[src/rtl/tree_pkg.sv]
// Shared definitions for the pipelined decision-tree classifier stages.
// Heap layout: level l holds nodes 2^l-1 .. 2^(l+1)-2, addressed with l+1 index bits.
package tree_pkg;

   localparam int KEY_W = 16;

   function automatic int level_base(input int l);
      return (1 << l) - 1;
   endfunction

   function automatic int idx_w(input int l);
      return l + 1;
   endfunction

endpackage

[src/rtl/tree_node_ram.sv]
// Per-level threshold store: one write port, one registered read port.
// A same-address write and read in one cycle returns the data being written.
module tree_node_ram
   import tree_pkg::*;
#(
   parameter int ADDR_W = 1,
   parameter int DATA_W = KEY_W
) (
   input  logic              clk,
   input  logic              we,
   input  logic [ADDR_W-1:0] waddr,
   input  logic [DATA_W-1:0] wdata,
   input  logic [ADDR_W-1:0] raddr,
   output logic [DATA_W-1:0] rdata
);

   localparam int DEPTH = 1 << ADDR_W;

   if (ADDR_W <= 10) begin : g_dist
      (* ram_style = "distributed" *) logic [DATA_W-1:0] mem_r [DEPTH];

      // Write port plus write-first synchronous read
      always_ff @(posedge clk) begin
         if (we) begin
            mem_r[waddr] <= wdata;
         end
         rdata <= (we && (waddr == raddr)) ? wdata : mem_r[raddr];
      end
   end else begin : g_block
      (* ram_style = "block" *) logic [DATA_W-1:0] mem_r [DEPTH];

      // Write port plus write-first synchronous read
      always_ff @(posedge clk) begin
         if (we) begin
            mem_r[waddr] <= wdata;
         end
         rdata <= (we && (waddr == raddr)) ? wdata : mem_r[raddr];
      end
   end

endmodule

[src/rtl/tree_mid_level.sv]
// Interior decision-tree stage: looks up the node threshold, compares it with the key
// and emits the child heap index two cycles later. Thresholds are loaded via cfg_*.
module tree_mid_level
   import tree_pkg::*;
#(
   parameter int level       = 1,
   parameter int total_level = 12,
   parameter int KEY_W       = tree_pkg::KEY_W
) (
   input  logic                       clk,
   input  logic                       rst,
   input  logic [KEY_W-1:0]           Key_in,
   input  logic [idx_w(level)-1:0]    Index_in,
   input  logic                       valid_in,
   input  logic                       cfg_we,
   input  logic [level-1:0]           cfg_addr,
   input  logic [KEY_W-1:0]           cfg_data,
   output logic [KEY_W-1:0]           Key_out,
   output logic [level+1:0]           Index_out,
   output logic                       valid_out,
   output logic                       err_out
);

   localparam int IW = idx_w(level);
   localparam int OW = level + 2;
   localparam logic [IW-1:0] BASE = IW'(level_base(level));
   localparam logic [IW-1:0] TOP  = IW'(2 * level_base(level));
   localparam logic [OW-1:0] ONE  = OW'(1);
   localparam logic [OW-1:0] TWO  = OW'(2);

   if ((level < 1) || (level >= total_level)) begin : g_level_check
      $error("tree_mid_level: level must lie in 1 .. total_level-1");
   end

   logic [level-1:0] slot_s;
   logic             in_range_s;
   logic [KEY_W-1:0] thr_s;
   logic             lt_s;
   logic [OW-1:0]    child_s;

   logic [KEY_W-1:0] s1_key_r;
   logic [IW-1:0]    s1_idx_r;
   logic             s1_valid_r;
   logic             s1_err_r;

   // S1 slot decode and range check; the low bits of the subtraction give the slot
   always_comb begin
      slot_s     = Index_in[level-1:0] - BASE[level-1:0];
      in_range_s = (Index_in >= BASE) && (Index_in <= TOP);
   end

   tree_node_ram #(
      .ADDR_W (level),
      .DATA_W (KEY_W)
   ) u_node_ram (
      .clk   (clk),
      .we    (cfg_we),
      .waddr (cfg_addr),
      .wdata (cfg_data),
      .raddr (slot_s),
      .rdata (thr_s)
   );

   // S1 pipeline registers, aligned with the RAM read
   always_ff @(posedge clk) begin
      if (rst) begin
         s1_key_r   <= {KEY_W{1'b0}};
         s1_idx_r   <= {IW{1'b0}};
         s1_valid_r <= 1'b0;
         s1_err_r   <= 1'b0;
      end else begin
         s1_key_r   <= Key_in;
         s1_idx_r   <= Index_in;
         s1_valid_r <= valid_in;
         s1_err_r   <= valid_in && !in_range_s;
      end
   end

   // S2 unsigned compare and child index 2*i+1 (left) or 2*i+2 (right)
   always_comb begin
      lt_s    = s1_key_r < thr_s;
      child_s = {s1_idx_r, 1'b0} + (lt_s ? ONE : TWO);
   end

   // S2 output registers; index forced to zero for bubbles and out-of-range beats
   always_ff @(posedge clk) begin
      if (rst) begin
         Key_out   <= {KEY_W{1'b0}};
         Index_out <= {OW{1'b0}};
         valid_out <= 1'b0;
         err_out   <= 1'b0;
      end else begin
         Key_out   <= s1_key_r;
         Index_out <= (s1_valid_r && !s1_err_r) ? child_s : {OW{1'b0}};
         valid_out <= s1_valid_r;
         err_out   <= s1_err_r;
      end
   end

endmodule

[config.mk]
export PLATFORM = ihp-sg13g2
export DESIGN_NAME = tree_mid_level
export DESIGN_NICKNAME = d
export VERILOG_FILES = /design/src/rtl/tree_pkg.sv /design/src/rtl/tree_node_ram.sv /design/src/rtl/tree_mid_level.sv
export SDC_FILE = /design/constraint.sdc
export NUM_CORES = 1
export LEC_CHECK = 0
export BUFFER_PORTS_ARGS = -buffer_cell sg13g2_buf_2
export CAP_MARGIN = 20
export CORE_ASPECT_RATIO = 1.25
export CORE_MARGIN = 25
export CORE_UTILIZATION = 55
export DETAILED_ROUTE_END_ITERATION = 7
export GPL_ROUTABILITY_DRIVEN = 0
export PLACE_DENSITY = 0.83
export SYNTH_ARGS = -nofsm -noshare
export SYNTH_HDL_FRONTEND = slang
export SYNTH_SLANG_ARGS = --single-unit
[constraint.sdc]
create_clock -name clk -period 1.9 [get_ports clk]
set_clock_uncertainty 0.15 [all_clocks]
set_input_delay 0.095 -clock clk [delete_from_list [all_inputs] [get_ports clk]]
set_output_delay 0.095 -clock clk [all_outputs]
set_load 0.01 [all_outputs]
## Word-level counts from Yosys, hierarchy flattened

Memory sizes are Yosys's and may differ from the RTL's. A register that Yosys moved wholly into a read port is not among the register bits.
Index checks and enable logic that the tools add are counted.

- Bits in writable memories: 32
- Input port bits: 39
- Output and inout bits: 21
- Word-level logic and storage cells: 24
- Register bits after elaboration: 41
- Memories: 1

- Muxes and demuxes: 3
- Bitwise logic cells: 1
- Magnitude comparators: 3
- Add/sub/neg operators: 2
- Reductions and logical operators: 6

Memories:

| name | depth | width | rd ports | clocked after Yosys merged registers in | write ports | RTL line | text |
|---|---|---|---|---|---|---|---|
| u_node_ram.g_dist.mem_r | 2 | 16 | 1 | 1 | 1 | tree_node_ram.sv:20 | `(* ram_style = "distributed" *) logic [DATA_W-1:0] mem_r [DEPTH];` |

Operators with widths:

| cell | count |
|---|---|
| 16-bit less-than comparator | 1 |
| 3-bit by 2-bit adder with 3-bit output | 1 |
| 1-bit logical AND | 3 |
| 2-bit by 1-bit greater-or-equal comparator with 1-bit output (second input constant) | 1 |
| 2-bit <= comparator (second input constant) | 1 |
| 1-bit zero test | 2 |
| 1-bit two-way mux | 2 |
| 2-bit two-way mux | 1 |
| 2-bit OR reduction | 1 |
| 1-bit inverter | 1 |
| 1-bit subtractor (second input constant) | 1 |

## Logic depth before layout (Yosys ltp)

Gate-level depths: netlist of the first run.

- Word-level depth: 4
- Gate-level depth with buffers: 9
- Depth with buffers taken out: 7

## By module

From an unflattened synthesis of the first run, not the netlist that was laid out.

- Cell total of the unflattened synthesis: 237
- Area total of the unflattened synthesis: 5,637.3 um2

Modules (own cells, without submodules):

| module | sequential area each (um2) | times used | area each (um2) | cells each |
|---|---|---|---|---|
| tree_mid_level | 2,008.5 | 1 | 3,004.6 | 148 |
| tree_node_ram | 1,616.6 | 1 | 2,632.7 | 89 |

## Least setup slack after synthesis of the first run

No wires, ideal clock.

- Kind: register to register
- Start: reg (tool-made name)
- End: reg Index_out[1]
- Data required time: 1.628 ns
- Slack: 0.403 ns
- Path buffers: 1
- Stages on the path, launching flop included: 9
- Setup time: 0.122 ns
- Period minus slack after synthesis: 1.497 ns
- Data arrival time: 1.226 ns
- Cells stage by stage: dfrbpq_1 buf_16 mux2_1 o21ai_1 nand3_1 a221oi_1 a21oi_1 o21ai_1 mux2_1

RTL lines:

| element | RTL line | text |
|---|---|---|
| end signal, assigned | tree_mid_level.sv:89 | `Index_out <= {OW{1'b0}};` |
| end signal, assigned | tree_mid_level.sv:94 | `Index_out <= (s1_valid_r && !s1_err_r) ? child_s : {OW{1'b0}};` |
| end, declared | tree_mid_level.sv:19 | `output logic [level+1:0] Index_out,` |

==> results by group, run 1 <==
Clock tree
  – Clk sinks: 74
  – Clk pin slew, worst setup/hold paths: ~0.030 ns
  – H-tree levels: 4
  – CTS Root Cell: buf_4
  – Max Root-Sink Buffers: 2
  – Worst-Skew Late Latency: 0.33 ns
  – CTS tree: built
  – Clock buffer count from CTS: 17

Global routing
  – Vias in the first global route: 2373
  – Pin count of the biggest net entering global routing: 17
  – Initial antenna violation count: 0
  – First-pass GRT wire length: 16820 um
  – Total global routing track utilization: 0.06909
  – Overflow after GRT: 0

Route
  – Iter 0 DRT Violations: between 150 and 200
  – DRC: 0
  – Via density: 5.028
  – DR WL/cell: 24.17 um
  – Wire length on Metal4: 487 um
  – Via count: 2328
  – Post-DRT Antenna Nets: 0
  – DR WL Metal3: roughly 4200 um
  – Drt total wl: between 10000 and 15000 um
  – Initial DRT Pass Iterations: 4
  – DRT Metal2 WL: ~6500 um

Setup path
  – Largest delay share family, worst path: compound AO/OA/AOI/OAI gates
  – Slowest cell delay on critical path: 0.24 ns
  – Number of cells on the critical path: 9
  – Worst Reg-to-Reg Cells: 9
  – CP required: 1.96 ns
  – Crit path kind: flip-flop to flip-flop
  – WP data arrival: 1.85 ns
  – CP Buf/Inv Count: 2
  – Startpoint Class: flip-flop
  – Critical Path End Type: flip-flop
  – Highest fanout seen on the critical path: 8
  – Worst path slowest cell: dfrbpq_2
  – CP Cell Sequence: buf_2, buf_4, mux2_1, a22oi_1, nand2_1, nor2_1, o21ai_1, o21ai_1, mux2_1

Run status
  – Outcome: finished with violations
  – Failing checks: fanout limit

Timing
  – Setup ws final: 0.1141 ns
  – Tcrit/Tclk final: 0.9399
  – Worst-Margin Slew: 0.3844 ns
  – Pins over their fanout limit: 1
  – Slew Viols, Final: 0
  – RSZ-0062 raised after global routing: false
  – F_max: about 560 MHz
  – Slew HR: 0.8467
  – Fin crit period: 1.786 ns
  – Final Hold Fails: 0
  – Setup TNS: 0 ns
  – Setup violations, final: 0

Floorplan
  – Well tap count: 0
  – I/O pin cnt: 60
  – Die ar.: 0.02317 mm^2
  – Starting Density: 0.5754
  – Die Span X: 141.2 um
  – Row count: 29
  – CORE AREA: 0.009945 mm^2
  – Die Y: 164.0 um

Power and ir drop
  – VDD IR max: 0.003332 V
  – Pwr dens: 470.1 mW/mm^2
  – Leakage: 194.8 nW

Logic synthesis
  – Sequential area share after synthesis: 0.6335
  – Simple-Gate Fraction of Synth Area: 0.1259
  – Gate count after technology mapping: 259
  – Yosys reg bits: 74
  – Largest family of logic cells by synthesized area: multiplexers
  – Multiplexer share of the synthesized area: 0.1522
  – Compound-Gate Fraction of Synth Area: 0.03136
  – Synth Area per Inst: 22.10 um^2
  – Post-synthesis xor/xnor area fraction: 0.01776
  – Synth cell types: 24
  – Yosys warnings: 1
  – Cell area after synthesis: 0.005723 mm^2

Hold path
  – Min-delay worst type: flip-flop to flip-flop
  – Hold depth: 1

Cells and area
  – Footprint of the multi-input gates: ~0.0019 mm^2
  – Final core utilization: 0.7997
  – Filler cells: 350
  – Syn-to-layout area delta: 38.97%
  – Diode count: 0
  – Final net count: 498
  – Fraction of layout cells with a size suffix above 1: 0.1749
  – Register Area: 0.003627 mm^2

Placement
  – IO Port Bufs: between 50 and 60
  – Setup WS pre-CTS: ~0.15 ns
  – DP HPWL: 7542 um

Run
  – Max cap viols: 0
==> layout by cell type, fill, tap and decap left out, types with 7 or more instances in the layout <==
cell and n:
xnor2_1 7, inv_1 24, tiehi 74, nor2b_1 24, mux2_1 48, buf_1 8
o21ai_1 9, nand2_1 7, nor2_1 31, buf_8 16, dlygate4sd3_1 47, buf_2 61
dfrbpq_1 73
==> power breakdown <==
group | internal (mW) | switching, mW | total [mW]
clock | 0.643 | 0.405 | 1.05
combinational | 0.221 | 0.165 | 0.386
sequential | 2.25 | 0.0511 | 2.31
total | 3.12 | 0.621 | 3.74
==> metal layers <==
metal / vias up / track usage / part of all wire
Metal2: 993 / 0.1911 / 0.58
Metal1: 1258 / - / -
Metal3: 74 / 0.09506 / 0.37
Metal5: - / 0 / 0.0013
Metal4: 3 / 0.002225 / 0.044
==> cells by family after synthesis <==
family / count (synthesis)
simple gates: 84
xor+xnor: 7
buf+inv: 27
compound gates: 18
other cells: 1
flops: 74
mux: 48
==> worst paths after layout <==
check	start	end	slack [ns]
max	flip-flop	Index_out[1]	0.11
min	s1_err_r	err_out	0.13
max reg2reg	flip-flop	Index_out[1]	0.11
min reg2reg	s1_err_r	err_out	0.13
==> registers in the layout, summed over array words and instances, names as in the netlist, named ones only <==
name	cells
u_node_ram.g_dist.mem_r	32
valid_out	1
s1_err_r	1
err_out	1
s1_valid_r	1
s1_key_r	16
Index_out	3
s1_idx_r	2
Key_out	16
==> Yosys cell counts, drive strengths merged <==
library cell   n  area [um^2]
nand3          5        45.36
inv           18        97.98
a221oi         1        14.52
mux2          48        870.9
nor3           1        9.072
dfrbpq        74         3625
nor2          31        225.0
buf            9        119.8
a22oi          4        43.39
or4            1        14.52
xnor2          7        101.6
nand4          5        54.43
tiehi          1        7.258
nor2b         24        217.7
o21ai          9        81.65
or2            2        18.14
a21o           1        12.70
and2           5        45.36
nand2          7        50.80
a21oi          3        27.22
nor4           1        21.77
nand2b         2        18.14
==> final cells by class <==
type / count / area share
clock inverters: 6 / 0.004107
tie cells: 74 / 0.06753
clock buffers: 17 / 0.04928
repair buffers: 117 / 0.1752
inverters: 18 / 0.01232
flip-flops and latches: 74 / 0.4561
multi-input cells: 157 / 0.2355
==> stage by stage <==
step	hold WS (ns)	instances	total power [mW]	instance area [um^2]
2_1_floorplan	0.004968	332	2.528	6252
3_3_place_gp	0.09863	393	2.607	6753
3_5_place_dp	0.09864	393	2.623	6753
4_1_cts	0.1204	463	3.731	7945
5_1_grt	0.1131	463	3.867	7953
6_report	0.1303	463	3.738	7953
==> repair_timing <==
item                                    4_1_cts  5_1_grt
setup buffers                                 0        0
hold buffers                                 47        0
endpoints found under the setup margin        0        2
gates resized for setup                       0        2
endpoints found under the hold margin        69        0
No activity file was read; power rests on OpenSTA's default activity.
==> run 2, diff against run 1 <==
--- a/config.mk
+++ b/config.mk
@@ -7,9 +7,10 @@
 export LEC_CHECK = 0
 export BUFFER_PORTS_ARGS = -buffer_cell sg13g2_buf_2
 export CAP_MARGIN = 20
-export CORE_ASPECT_RATIO = 1.25
+export CORE_ASPECT_RATIO = 0.75
 export CORE_MARGIN = 25
 export CORE_UTILIZATION = 55
+export CTS_CLUSTER_SIZE = 4
 export DETAILED_ROUTE_END_ITERATION = 7
 export GPL_ROUTABILITY_DRIVEN = 0
 export PLACE_DENSITY = 0.83
==> run 2 against run 1 <==
Against the previous run:
- the run still ends with fanout limit unresolved
- global-route usage down 0.35 points
- core utilization up 1.5 points
- sequential share of layout area up 0.11 points
- non-clock buffer count unchanged
- largest power group unchanged
==> results by group, run 2 (same netlist as run 1, synthesis figures left out) <==
Floorplan
  – Well tap count: 0
  – Die ar.: ~0.023 mm^2
  – Die Y: approximately 140 um
  – Die Span X: between 150 and 200 um
  – CORE AREA: 0.009740 mm^2
  – Row count: 22
  – Starting Density: 0.5876
  – I/O pin cnt: 60

Global routing
  – Pin count of the biggest net entering global routing: 17
  – Total global routing track utilization: 0.06563
  – Vias in the first global route: 2507
  – First-pass GRT wire length: about 17000 um
  – Overflow after GRT: 0
  – Initial antenna violation count: 0

Placement
  – Area after DPL: slightly below 0.007 mm^2
  – IO Port Bufs: 59
  – DP HPWL: 8000 um
  – Inst Count DP: 394

Timing
  – Slew HR: 0.8635
  – Setup TNS: 0 ns
  – Fin crit period: 1.740 ns
  – Setup violations, final: 0
  – RSZ-0062 raised after global routing: false
  – Worst-Margin Slew: roughly 0.34 ns
  – Tcrit/Tclk final: 0.9159
  – Final Hold Fails: 0
  – Pins over their fanout limit: 1
  – F_max: 574.6 MHz
  – Slew Viols, Final: 0

Setup path
  – Worst Reg-to-Reg Cells: 9
  – CP Cell Sequence: buf_4, buf_2, mux2_1, a22oi_1, nand2_1, nor2_1, o21ai_1, o21ai_1, mux2_1
  – Worst path slowest cell: dfrbpq_2
  – Highest fanout seen on the critical path: 7
  – Crit path kind: flip-flop to flip-flop
  – CP required: 1.97 ns
  – Slowest cell delay on critical path: between 0.2 and 0.25 ns
  – Critical Path End Type: flip-flop
  – Startpoint Class: flip-flop
  – Crit path to: Index_out[1]
  – FF-to-FF End: Index_out[1]
  – R2r setup slk: 0.16 ns
  – WP data arrival: 1.81 ns

Clock tree
  – CTS Root Cell: buf_4
  – H-tree levels: 4
  – Max Root-Sink Buffers: 2
  – Worst-Skew Late Latency: 0.33 ns
  – CTS tree: built
  – Clock buffer count from CTS: 17
  – Clk pin slew, worst setup/hold paths: 0.03 ns
  – Clk sinks: 74

Route
  – Max Used Layer: Metal4
  – DRT Metal2 WL: 6440 um
  – Via density: 5.153
  – DRC: 0
  – Drt total wl: between 10000 and 15000 um
  – Initial DRT Pass Iterations: 4
  – DR WL/cell: around 25 um
  – Wire length on Metal4: 430 um
  – Via count: 2386
  – Post-DRT Antenna Nets: 0
  – DR WL Metal3: 4496 um
  – Iter 0 DRT Violations: 162

Power and ir drop
  – Leakage: 180.7 nW
  – VDD IR max: 0.004695 V
  – Pwr dens: 469.8 mW/mm^2
  – PnR Total Power: 3.727 mW

Cells and area
  – Fraction of layout cells with a size suffix above 1: 0.1728
  – Commonest non-fill, non-tap cell in the layout: tiehi
  – Diode count: 0
  – Syn-to-layout area delta: 38.62%
  – Most flops, register: u_node_ram.g_dist.mem_r
  – Most frequent cells in the layout: 74 x tiehi, 73 x dfrbpq_1, 60 x buf_2
  – Finished Cell Area: 0.007933 mm^2
  – Final net count: 498
  – Max reg flops: 32
  – Filler cells: 343
  – Cell Count, Final, Fillers Out: 463
  – Biggest regs: u_node_ram.g_dist.mem_r: 32 flops, Key_out: 16 flops, s1_key_r: 16 flops

Hold path
  – Hold depth: 4
  – Min-delay worst type: input port to flip-flop

Run status
  – Outcome: finished with violations
  – Failing checks: fanout limit

Run
  – Max cap viols: 0
## run 2: stage by stage
stage	setup WS, ns	util	hold WS, ns
2_1_floorplan	0.4025	-	0.004968
3_3_place_gp	0.2027	0.6939	0.09837
3_5_place_dp	0.1305	0.6939	0.09937
4_1_cts	0.1182	0.8130	0.07796
5_1_grt	0.04878	0.8145	0.09557
6_report	0.1598	0.8145	0.1021
## run 2: layout make-up
cell class / count / area [um^2] / area share
sequential: 74 / 3627 / 0.4572
multi-input combinational: 157 / 1872 / 0.2360
timing repair buffer: 117 / 1374 / 0.1731
tie: 74 / 537.1 / 0.06770
clock buffer: 17 / 391.9 / 0.04941
inverter: 18 / 97.98 / 0.01235
clock inverter: 6 / 32.66 / 0.004117
## run 2: metal layers
metal | up-vias | global-route usage
Metal2 | 1067 | 0.1741
Metal3 | 67 | 0.09707
Metal4 | 0 | 0
Metal5 | - | 0
Metal1 | 1252 | -
## run 2: worst min path at each step
stage	slack, ns	endpoint	from
6_report	0.10	u_node_ram.g_dist.mem_r[0][13]	cfg_addr
5_1_grt	0.1	u_node_ram.g_dist.mem_r[0][13]	cfg_addr
4_1_cts	0.08	u_node_ram.g_dist.mem_r[0][5]	cfg_addr
3_5_place_dp	0.1	s1_key_r[1]	Key_in[1]
3_3_place_gp	0.1	s1_key_r[1]	Key_in[1]
2_1_floorplan	0.005	flip-flop	Index_in[0]
## run 2: power breakdown
part           internal, mW  switching (mW)
clock                 0.643           0.404
combinational         0.215           0.159
sequential             2.25          0.0510
total                  3.11           0.614
## run 2: critical path, delay by kind of cell, from the launching register on
family / cells / cell delay, ns
AOI/OAI and AO/OA: 3 / 0.41
buffers and inverters: 2 / 0.28
and+or+nand+nor: 2 / 0.16
DFF: 1 / 0.23
muxes: 2 / 0.40
## run 2: timing repair
item                                   CTS  global route
endpoints found under the hold margin   61             0
hold buffers                            45             0
gates resized for setup                  0             2
setup endpoints to repair                0             3
setup buffers                            0             1
